**src/rtl/timer_counter.sv**
```systemverilog
// timer_counter: memory-mapped 32-bit down-counter with one-shot / auto-reload
// modes and a maskable interrupt request. Reads are zero-latency.
module timer_counter (
   input  logic        clk,
   input  logic        reset,
   input  logic [1:0]  addr,
   input  logic        we,
   input  logic [31:0] din,
   output logic [31:0] dout,
   output logic        irq
);

   localparam int unsigned DW = 32;
   localparam int unsigned CW = 4;

   localparam logic [1:0] ADDR_CTRL   = 2'd0;
   localparam logic [1:0] ADDR_PRESET = 2'd1;
   localparam logic [1:0] ADDR_COUNT  = 2'd2;

   typedef enum logic [1:0] {
      IDLE = 2'd0,
      LOAD = 2'd1,
      CNT  = 2'd2,
      INT  = 2'd3
   } state_t;

   state_t        state;
   logic [CW-1:0] ctrl;
   logic [DW-1:0] preset;
   logic [DW-1:0] count;
   logic          intflag;

   logic enable;
   logic reload;
   logic mask;
   logic wr_ctrl;
   logic wr_preset;

   assign enable    = ctrl[0];
   assign reload    = (ctrl[2:1] == 2'd1);
   assign mask      = ctrl[3];
   assign wr_ctrl   = we && (addr == ADDR_CTRL);
   assign wr_preset = we && (addr == ADDR_PRESET);

   // Register file updates and counter FSM; a CPU write to CTRL overrides the
   // hardware clear of Enable, while an expiry sets intflag over a CPU clear.
   always_ff @(posedge clk or posedge reset) begin
      if (reset) begin
         state   <= IDLE;
         ctrl    <= '0;
         preset  <= '0;
         count   <= '0;
         intflag <= 1'b0;
      end else begin
         if (wr_preset) preset <= din;
         if (wr_ctrl)   ctrl   <= din[CW-1:0];
         if (wr_ctrl || wr_preset) intflag <= 1'b0;

         case (state)
            IDLE: begin
               if (enable) state <= LOAD;
            end
            LOAD: begin
               count <= preset;
               state <= CNT;
            end
            CNT: begin
               if (!enable) begin
                  state <= IDLE;
               end else if (count > DW'(1)) begin
                  count <= count - DW'(1);
               end else begin
                  count   <= '0;
                  intflag <= 1'b1;
                  state   <= INT;
               end
            end
            INT: begin
               state <= IDLE;
               if (reload) begin
                  intflag <= 1'b0;
               end else if (!wr_ctrl) begin
                  ctrl[0] <= 1'b0;
               end
            end
            default: state <= IDLE;
         endcase
      end
   end

   // Zero-latency register read mux.
   always_comb begin
      dout = '0;
      case (addr)
         ADDR_CTRL:   dout = {(DW-CW)'(0), ctrl};
         ADDR_PRESET: dout = preset;
         ADDR_COUNT:  dout = count;
         default:     dout = '0;
      endcase
   end

   assign irq = intflag & mask;

endmodule

```
**config.mk**
```make
export PLATFORM = asap7
export DESIGN_NAME = timer_counter
export DESIGN_NICKNAME = d
export VERILOG_FILES = /design/src/rtl/timer_counter.sv
export SDC_FILE = /design/constraint.sdc
export NUM_CORES = 1
export LEC_CHECK = 0
export BUFFER_PORTS_ARGS = -buffer_cell BUFx4_ASAP7_75t_R
export CAP_MARGIN = 30
export CORE_UTILIZATION = 24
export CORNER = TC
export CTS_CLUSTER_DIAMETER = 25
export DETAILED_ROUTE_END_ITERATION = 7
export HOLD_SLACK_MARGIN = 10.0
export SLEW_MARGIN = 20
export SYNTH_ARGS = -nofsm -noshare
export SYNTH_HDL_FRONTEND = slang
export SYNTH_SLANG_ARGS = --single-unit
```
**constraint.sdc**
```tcl
# times in ps, capacitances in fF
create_clock -name clk -period 420 [get_ports clk]
set_input_delay 42 -clock clk [delete_from_list [all_inputs] [get_ports clk]]
set_output_delay 42 -clock clk [all_outputs]
set_load 2 [all_outputs]
```
# Word level (Yosys, flattened, before mapping)
# Index checks and enable logic that the tools add are counted.
# totals
in_bits	37
out_inout_bits	33
word_cells	43
ff_bits	71
# op_classes
n_addsub	1
n_reduce_logical	8
bitwise	1
eq_ne	9
muxes	17
n_lt_le_gt_ge	1
# op_table
op	n
case mux 32 bit (3 select lines)	1
2-to-1 mux 32 bit	2
case mux 32 bit (2 select lines)	1
> comparator 32 x 1 -> 1 bit, second input constant	1
subtractor 32 x 1 -> 32 bit, second input constant	1
2-to-1 mux 1 bit	8
case mux 2 bit (4 select lines)	1
equality test 2 x 1 -> 1 bit, second input constant	3
equality test 2 bit, second input constant	3
2-to-1 mux 2 bit	3
logical NOT 2 bit	2
inequality test 2 bit, second input constant	2
AND reduction 2 bit	2
inequality test 3 bit, second input constant	1
logical AND 1 bit	2
case mux 1 bit (2 select lines)	1
nonzero test 2 bit	1
bitwise AND 1 bit	1
logical OR 1 bit	1

# Logic depth before layout (Yosys ltp)
# Gate-level depths: netlist (run 1).
# logic_depth
depth_word	7
depth_mapped	9
ltp_nobuf	6

# Worst setup path before layout (run 1)
# Ideal clock, no wire load.
# synth_path
path_type	reg-to-reg
start	reg count[2]
end	reg count[18]
stages_incl_launch_ff	8
slack_ps	120.5
t_required_ps	392.7
arrival_time_ps	272.2
setup_ps	27.3
path_buffers	2
period_less_slack_ps	299.5
cell_sequence	DFFASRHQNx1 -> AND4x2 -> AND4x1 -> BUFx6f -> BUFx12f -> NAND3x1 -> OR3x1 -> NAND3x1
# synth_between
elab_chain_len	4
word_cells_on_any_way	5
cone_classes	add/sub (1); order compare (1); mux (3)
# synth_lines
element	line	rtl
start, declared	30	logic [DW-1:0] count;
start signal, assigned	64	count <= preset;
start signal, assigned	71	count <= count - DW'(1);
subtractor 32 x 1 -> 32 bit or > comparator 32 x 1 -> 1 bit (tied branches)	71, 70	
2-to-1 mux 32 bit *	70	end else if (count > DW'(1)) begin
2-to-1 mux 32 bit *	68	if (!enable) begin
case mux 32 bit (2 select lines) *	59	case (state)
# Mark *: on every way between the ends. The rest lies on a longest branch, timed or not. The select of a mux whose other input is x is not followed.
# A chain may end at the register's enable or synchronous reset.

# Worst setup path in the final report (run 1)
# layout_path
start	reg state[0]
end	reg count[15]
# layout_between
elab_chain_len	3
word_cells_on_any_way	6
cone_classes	eq/ne (3); mux (1); reduce/logical (2)
# layout_lines
element	line	rtl
start, declared	27	state_t state;
start signal, assigned	49	state <= IDLE;
start signal, assigned	61	if (enable) state <= LOAD;
start signal, assigned	65	state <= CNT;
equality test 2 bit or equality test 2 x 1 -> 1 bit (tied branches)	59	
inequality test 2 bit (no source line) or nonzero test 2 bit (tied branches)	--	
AND reduction 2 bit (no source line)	--	
# Parallel ways exist; a longest one is shown, timed or not.

==> results.md, run 1 <==
- Die Ht: 18.7 µm
- CP Cell Sequence: INVx1 > OR3x1 > AND2x2 > INVx2 > AND5x1 > OR3x1
- Relative slew margins: between 50% and 60%
- Detailed-route wire length per cell: ~2.2 µm
- Routed wire length: about 1600 µm
- YS warnings: 1
- Max Buffers Root-to-Sink: 2
- Vias: 5125
- Ant diodes: 0
- First-pass GRT wire length: roughly 2500 µm
- DRC violations left: 0
- Die X: 18.7 µm
- Synth async-reset ratio: between 90% and 100%
- Setup violators final: 0
- Top-count cell post-synth: DFFASRHQNx1
- Iteration-0 DRC Markers: around 120
- CP Buf/Inv Count: 2
- Setup CP Type: register to register
- Fmax: between 2 and 3 GHz
- Routability cong.: between 0.5 and 0.6
- Combinational Power Share: between 40 and 50%
- Least-Margin Pin Slew: roughly 150 ps
- Switch share: a little over 40%
- Die area: about 350 µm²
- Synth Instances: between 400 and 500
- Number of routed nets with antenna violations: 0
- PortBufs: between 60 and 70
- Avg Cell Area, Syn: 0.147 µm²
- Post_cts resized: 0
- Critical path's largest stage delay: 78 ps
- CTS Sinks: a little over 70
- Detailed placement HPWL: 1150 µm
- Seq pwr share: a little under two fifths
- Power Total: between 1 and 1.5 mW
- Synth top area share: about two fifths
- Filler cells: approximately 1300
- Root Buffer: BUFx4
- Clk_skew: ~4.5 ps
- Worst vdd ir: 0.00305 V
- Hold crit path type: primary input to asynchronous set/reset pin
- Crit path max-delay family: simple AND/OR/NAND/NOR gates
- Cell-internal power: 0.603 mW
- Minimum clock period: between 300 and 400 ps
- Crit end category: register
- Register area share after synthesis: between 40% and 50%
- Sw power: between 0.4 and 0.5 mW
- Worst Setup Start Kind: register
- Status: completed
- CTS tree: done
- Dominant cell type by area after synthesis: DFFASRHQNx1
- Fin Hold WS: 13.0 ps
- CP Data Arrival Time: between 400 and 500 ps
- Adder-cell share of the synthesized area: 0%
- Power per cell area: 12400 nW/µm²
- Ratio of cells with drive above 1 in the final layout: between 30% and 40%
- Leakage power: around 56 nW
- Post-synthesis instance area: around 67 µm²
- Power share of the clock group: 14.9%
- Data required, critical path: between 400 and 500 ps
- GR Overflow Total: 0
- Compound-gate portion of the synthesized area: 31.0%
- Yosys reg bits: a little over 70
- Fin crit share: 86.2%
- Max_cap viols: 0
- Final setup TNS: 0 ps
- Layout area overhead: 24.0%
- Most frequent cells after synthesis: DFFASRHQNx1 (71), NAND2x1 (62), OA21x2 (45), OAI22x1 (38), INVx1 (32)
- H-tree depth: 3
- Simple-Gate Fraction of Synth Area: between 20% and 30%
- Core Area: about 270 µm²
- Post-layout util: between 30 and 40%
- Vias in the first global route: 4503
- CP max-delay cell: DFFASRHQNx1
- Largest family of logic cells by synthesized area: compound AO/OA/AOI/OAI gates
- Yosys cell types: 36
- XOR/XNOR Fraction of Synth Area: 0%
- Area contributors post-synth: DFFASRHQNx1 (40%), OAI22x1 (8.3%), NAND2x1 (8.1%), OA21x2 (6.9%), AO32x1 (3.0%)
- Pin count of the biggest net entering global routing: 33
- Worst-Skew Late Latency: 66 ps
- CTS buffer count: 9
- Worst Path Max Fanout: 28
- Ys flop type: DFFASRHQNx1
- Crit-path most repeated cell: OR3x1
- Row count: between 60 and 70
- Final Max Tran Viols: 0
- Starting density of the core: 24.4%
- Nets: around 650
- RSZ-0062 raised after global routing: no
- GR Util All Layers: 5.67%
- Detailed Routing Iterations Pass 1: 4
- Worst-path clk slew: ~23 ps
- Via density: 6.90
- I/O Pins: 70
- Final hold vios: 0
[area by class of cell]
type                       count  area, µm²  share of cell area [%]
multi-input combinational    309       34.4                    41.4
sequential                    71       26.9                    32.5
timing repair buffer         121       11.5                    13.9
tap                          122       3.56                    4.29
tie                           71       3.11                    3.75
clock buffer                  13       1.68                    2.02
inverter                      33       1.47                    1.78
clock inverter                 3      0.262                   0.317
[metal layers]
| layer | up-vias | wire [µm] | share of wire (%) | track usage (%) |
|---|---|---|---|---|
| M6 | 0 | 0 | 0 | 0 |
| M3 | 252 | 745 | 46 | 10.2 |
| M5 | 0 | 42 | 2.6 | 1.40 |
| M2 | 2925 | 702 | 43 | 14.3 |
| M4 | 47 | 137 | 8.4 | 2.14 |
| M1 | 1901 | - | - | - |
| M7 | - | 0 | 0 | 0 |
[kinds of logic (layout without fill, tap and decap cells)]
logic type	after synthesis	after routing
flip-flops	71	71
other	1	71
AND/OR/NAND/NOR	140	140
buffers and inverters	75	170
AO/OA/AOI/OAI	169	169
[sequential cells by signal (all words and copies together), names as in the netlist]
| signal | cells |
|---|---|
| count | 32 |
| intflag | 1 |
| state | 2 |
| ctrl | 4 |
| preset | 32 |
[timing repair]
action | CTS | global route
hold endpoints to repair | 36 | 0
hold buffers | 32 | 0
setup buffers | 0 | 0
[placed cells by master (no fill, tap or decap), types with 11 or more instances in the layout]
cell type	count
BUFx3	18
OAI21x1	15
AO32x1	17
TIEHIx1	71
OR3x1	11
OAI22x1	38
DFFASRHQNx1	71
OA21x2	45
AND2x2	11
AO21x1	21
AND4x1	14
NAND2x1	62
AND3x1	17
INVx1	31
BUFx4	78
BUFx2	32
[through the flow]
| stage | setup slack [ps] | cell area [µm²] | std cells |
|---|---|---|---|
| after floorplan | 121 | 69.9 | 526 |
| after global placement | 73.7 | 78.0 | 693 |
| after detailed placement | 69.8 | 78.6 | 695 |
| after CTS | 63.5 | 82.9 | 743 |
| after global routing | 47.3 | 82.9 | 743 |
| final | 58.0 | 82.9 | 743 |
[power by group through the flow]
stage | registers [mW] | logic, mW | clock network [mW]
2_1_floorplan | 0.375 | 0.428 | 0
3_3_place_gp | 0.400 | 0.473 | 0
3_5_place_dp | 0.401 | 0.477 | 0
4_1_cts | 0.395 | 0.483 | 0.156
5_1_grt | 0.402 | 0.504 | 0.162
6_report | 0.395 | 0.481 | 0.153
[worst register-to-register path, stage delays in order (launching register included)]
cell,delay (ps)
DFFASRHQNx1,78
INVx1,32
OR3x1,38
AND2x2,45
INVx2,71
AND5x1,63
OR3x1,18
[final timing paths]
| path | slack, ps | end | cells past startpoint | start |
|---|---|---|---|---|
| worst max register to register | 58 | count[15] | 6 | state[0] |
| min in group clk | 15 | intflag | 3 | we |
| worst min-delay path | 13 | preset[11] | 3 | reset |
| worst max-delay path | 58 | count[15] | 6 | state[0] |
| worst min register to register | 62 | count[31] | 1 | preset[31] |
| max in group asynchronous | 326 | preset[23] | 4 | reset |
No activity file was read; power rests on OpenSTA's default activity.
==> run 2: changes to the inputs <==
--- a/config.mk
+++ b/config.mk
@@ -9,6 +9,7 @@
 export CAP_MARGIN = 30
 export CORE_UTILIZATION = 24
 export CORNER = TC
+export CTS_BUF_LIST = BUFx4_ASAP7_75t_R BUFx8_ASAP7_75t_R BUFx16f_ASAP7_75t_R
 export CTS_CLUSTER_DIAMETER = 25
 export DETAILED_ROUTE_END_ITERATION = 7
 export HOLD_SLACK_MARGIN = 10.0
==> run 2 against run 1 <==
Sequential share of layout area up 0.11 points. Global-route usage about the same. Via count up 1.5%. Clock power down 12%. Non-clock buffer count unchanged. Count of clock-buffer cells in the layout down 2. Register-to-register slack about the same. Worst setup slack better by 1.4 ps. Cell count unchanged. Highest routed layer unchanged.
==> results.md, run 2 (same netlist as run 1, synthesis figures left out) <==
- Via density: around 7
- Filler cells: ~1300
- CTS buffer count: 9
- Core Area: around 270 µm²
- Worst Path Max Fanout: 28
- CTS Sinks: between 70 and 80
- Most frequent cells in the layout: BUFx4 (78), DFFASRHQNx1 (71), TIEHIx1 (71)
- Detailed placement HPWL: 1150 µm
- Die Ht: around 19 µm
- Max_cap viols: 0
- Clk_skew: about 4.3 ps
- Data required, critical path: between 400 and 500 ps
- Leakage power: 55.8 nW
- Vias: roughly 5200
- Post-layout util: a little under a third
- Hold-fix buffers, CTS: 32
- Crit end category: register
- Multi-input logic area: 34.4 µm²
- First-pass GRT wire length: about 2500 µm
- M2 Track Usage GR: between 10% and 20%
- I/O Pins: 70
- Power Total: approximately 1 mW
- Relative slew margins: between 50% and 60%
- PortBufs: about 70
- CP Cell Sequence: INVx1 > OR3x1 > AND2x2 > INVx2 > AND5x1 > OR3x1
- Nets: 653
- Number of routed nets with antenna violations: 0
- Worst-path clk slew: roughly 23 ps
- Die area: about 350 µm²
- Pin count of the biggest net entering global routing: 33
- M4 Use GR: between 2 and 2.5%
- Final hold vios: 0
- GR Overflow Total: 0
- Hold crit path type: primary input to asynchronous set/reset pin
- Worst vdd ir: between 0.002 and 0.003 V
- Fin Hold WS: ~13 ps
- Layout area overhead: 23.6%
- Routed wire length: 1640 µm
- Power per cell area: roughly 12000 nW/µm²
- Crit-path most repeated cell: OR3x1
- CP Data Arrival Time: approximately 410 ps
- Root Buffer: BUFx4
- Ant diodes: 0
- Starting density of the core: 24.4%
- FF+latch area: roughly 27 µm²
- M3 usage: between 10% and 20%
- CP max-delay cell: DFFASRHQNx1
- Setup CP Type: register to register
- Routability cong.: about 0.55
- Row count: between 60 and 70
- Minimum clock period: around 360 ps
- Setup violators final: 0
- Pre-CTS WS: about 70 ps
- Critical path's largest stage delay: between 70 and 80 ps
- Worst-Skew Late Latency: 66 ps
- Postcts setup bufs: 0
- Most Crowded Layer GR: M2
- Worst Setup Start Kind: register
- Least-Margin Pin Slew: around 150 ps
- DRC violations left: 0
- Fin crit share: a little under nine tenths
- Detailed-route wire length per cell: about 2.2 µm
- RSZ-0062 raised after global routing: no
- H-tree depth: 3
- Final Max Tran Viols: 0
- Ratio of cells with drive above 1 in the final layout: 35.3%
- Detailed Routing Iterations Pass 1: 3
- Regs by FF count: count (32), preset (32), ctrl (4)
- Status: completed
- Max Buffers Root-to-Sink: 2
- Post_cts resized: 0
- GR Util All Layers: about 5.7%
- Iteration-0 DRC Markers: ~130
- R2R Setup Slk: 59 ps
- Final setup TNS: 0 ps
- CTS tree: done
- Die X: approximately 19 µm
- Setup ws final: between 50 and 60 ps
- Fmax: ~2.8 GHz
- Commonest non-fill, non-tap cell in the layout: BUFx4
- Vias in the first global route: around 4500
run 2: cell count changes in the layout (fill, tap and decap cells not counted):
| cell | previous run | this run |
|---|---|---|
| BUFx10 | 2 | 0 |
| INVx2 | 2 | 4 |
run 2: cell type report:
class / instances / share of cell area (%)
Inverter: 33 / 1.78
Multi-Input combinational cell: 309 / 41.6
Tap cell: 122 / 4.31
Clock buffer: 11 / 1.54
Sequential cell: 71 / 32.6
Clock inverter: 5 / 0.459
Tie cell: 71 / 3.76
Timing Repair Buffer: 121 / 14.0
run 2: per-layer routing:
| metal | wire [µm] | part of all wire, % |
|---|---|---|
| M7 | 0 | 0 |
| M6 | 0 | 0 |
| M5 | 37 | 2.3 |
| M4 | 144 | 8.8 |
| M3 | 746 | 46 |
| M2 | 706 | 43 |
run 2: path summary, 6_finish.rpt:
path | cells after the start | endpoint | start
worst max-delay path | 6 | count[15] | state[0]
worst min-delay path | 3 | preset[11] | reset
worst max register to register | 6 | count[15] | state[0]
worst min register to register | 1 | count[31] | preset[31]
max in group asynchronous | 4 | preset[23] | reset
min in group clk | 3 | intflag | we
run 2: power by group:
part	switching, mW	total [mW]	internal [mW]
logic	0.246	0.482	0.235
registers	0.105	0.395	0.290
clock network	0.0760	0.135	0.0590
run 2: critical path, delay by kind of cell, from the launching register on:
family,cells,cell delay [ps]
AND/OR/NAND/NOR,4,156
buffers and inverters,2,102
flip-flops,1,78
run 2: stage by stage:
step           cells  area (µm²)
2_1_floorplan    526        69.9
5_1_grt          743        82.6
3_3_place_gp     693        78.0
6_report         743        82.6
3_5_place_dp     695        78.6
4_1_cts          743        82.6
==> run 3: changes to the inputs <==
--- a/config.mk
+++ b/config.mk
@@ -7,12 +7,13 @@
 export LEC_CHECK = 0
 export BUFFER_PORTS_ARGS = -buffer_cell BUFx4_ASAP7_75t_R
 export CAP_MARGIN = 30
-export CORE_UTILIZATION = 24
+export CORE_UTILIZATION = 60
 export CORNER = TC
 export CTS_BUF_LIST = BUFx4_ASAP7_75t_R BUFx8_ASAP7_75t_R BUFx16f_ASAP7_75t_R
 export CTS_CLUSTER_DIAMETER = 25
 export DETAILED_ROUTE_END_ITERATION = 7
 export HOLD_SLACK_MARGIN = 10.0
+export PLACE_DENSITY = 0.84
 export SLEW_MARGIN = 20
 export SYNTH_ARGS = -nofsm -noshare
 export SYNTH_HDL_FRONTEND = slang
==> run 3 against run 2 <==
Core utilization grew 45 points. Count of clock-buffer cells in the layout is the same. Wire length shrank 15%. Via count grew 0.17%. Clock skew shrank 0.096 ps. Worst hold slack gained 2.9 ps. Fmax grew 0.42%. Die area shrank 55%. Worst setup slack gained 1.5 ps. Sequential power grew 3%.
==> results.md, run 3 (same netlist as run 1, synthesis figures left out) <==
- First-pass GRT wire length: between 2000 and 2500 µm
- Worst vdd ir: around 0.0048 V
- WL M3: 693 µm
- RR Startpoint: state[0]
- Minimum clock period: 359 ps
- Postcts setup bufs: 0
- Detailed placement HPWL: 941 µm
- Starting density of the core: about 62%
- DRC violations left: 0
- Fmax: 2.78 GHz
- Status: completed
- Worst Path Max Fanout: 28
- Crit end category: register
- Worst-Skew Late Latency: around 63 ps
- Power Total: between 0.9 and 1 mW
- Critical path launch point: state[0]
- Die X: about 13 µm
- Multi-input logic area: approximately 34 µm²
- Max_cap viols: 0
- RSZ-0062 raised after global routing: no
- Fin area: between 80 and 90 µm²
- I/O Pins: 70
- Filler cells: ~540
- Routability cong.: between 0.5 and 0.6
- Leakage power: between 50 and 60 nW
- Ant diodes: 0
- Routed length on M4: 174 µm
- CP Data Arrival Time: about 410 ps
- Worst Reg-to-Reg Cells: 6
- Detailed Routing Iterations Pass 1: 4
- Vias in the first global route: 4743
- CTS buffer count: 9
- R2r endpoint: count[15]
- Detailed-route wire length per cell: approximately 2 µm
- Final hold vios: 0
- Pin count of the biggest net entering global routing: 70
- Setup CP Type: register to register
- GR Util All Layers: 10.8%
- Setup ws final: between 60 and 70 ps
- Power per cell area: 12300 nW/µm²
- Clk_skew: 4.16 ps
- Ratio of cells with drive above 1 in the final layout: 34.8%
- Max Buffers Root-to-Sink: 2
- Commonest non-fill, non-tap cell in the layout: BUFx4
- Final Max Tran Viols: 0
- Root Buffer: BUFx4
- GR Overflow Total: 0
- Relative slew margins: between 50% and 60%
- Worst Setup Start Kind: register
- R2R Setup Slk: roughly 61 ps
- Fin crit share: 85.5%
- Iteration-0 DRC Markers: 181
- Core Area: about 110 µm²
- Die area: 158 µm²
- Worst-path clk slew: around 23 ps
- Routed wire length: between 1000 and 1500 µm
- Vias: 5211
- Row count: 38
- CTS tree: done
- CTS Sinks: 71
- Data required, critical path: between 400 and 500 ps
- Hold crit path type: primary input to asynchronous set/reset pin
- PortBufs: approximately 70
- Layout area overhead: 20.5%
- Area after DPL: roughly 77 µm²
- Least-Margin Pin Slew: ~160 ps
- Pre-CTS WS: approximately 73 ps
- Most frequent cells in the layout: BUFx4 (79), DFFASRHQNx1 (71), TIEHIx1 (71)
- Regs by FF count: count (32), preset (32), ctrl (4)
- Die Ht: about 13 µm
- H-tree depth: 3
- Number of routed nets with antenna violations: 0
- Nets: 650
- M2 wire length: around 480 µm
- Via density: about 7.5
- FF+latch area: 26.9 µm²
- Final setup TNS: 0 ps
- Setup violators final: 0
[run 3: cell count changes in the layout (fill, tap and decap cells not counted), sizes merged]
cell	change
BUF	-3
INV	-1
[run 3: timing repair]
item	in CTS	in global routing
gates resized for setup	0	0
hold buffers	34	0
hold endpoints to repair	38	0
[run 3: worst max path at each step]
stage / endpoint / slack (ps) / cells past startpoint
after floorplan: count[18] / 121 / 7
after global routing: count[15] / 56 / 6
after global placement: count[13] / 79 / 6
after CTS: count[15] / 68 / 6
after detailed placement: count[15] / 73 / 6
final: count[15] / 61 / 6
[run 3: stage by stage]
stage	hold WS [ps]	util (%)	cells
2_1_floorplan	52.7	-	526
3_3_place_gp	50.7	71.3	644
3_5_place_dp	51.0	71.3	644
4_1_cts	14.1	74.9	693
5_1_grt	12.6	74.9	693
6_report	15.9	74.9	693
[run 3: layout make-up]
type,instances,share of cell area (%)
flip-flops and latches,71,33.4
clock inverters,4,0.326
well taps,76,2.75
clock buffers,11,1.48
multi-input cells,309,42.7
inverters,33,1.83
repair buffers,118,13.7
tie cells,71,3.86
[run 3: layer usage]
metal | share of wire (%) | track usage (%)
M7 | 0 | 0
M6 | 0 | 0
M5 | 2.9 | 3.10
M4 | 13 | 3.11
M3 | 50 | 21.1
M2 | 35 | 25.7
[run 3: critical path, stage by stage (launching register included)]
cell	delay, ps
DFFASRHQNx1	78
INVx1	33
OR3x1	38
AND2x2	45
INVx2	69
AND5x1	54
OR3x1	18
[run 3: report_power, final]
| part | leakage, nW | internal (mW) | switching, mW |
|---|---|---|---|
| clock | 1.69 | 0.0535 | 0.0689 |
| sequential | 13.2 | 0.290 | 0.115 |
| combinational | 39.9 | 0.231 | 0.235 |
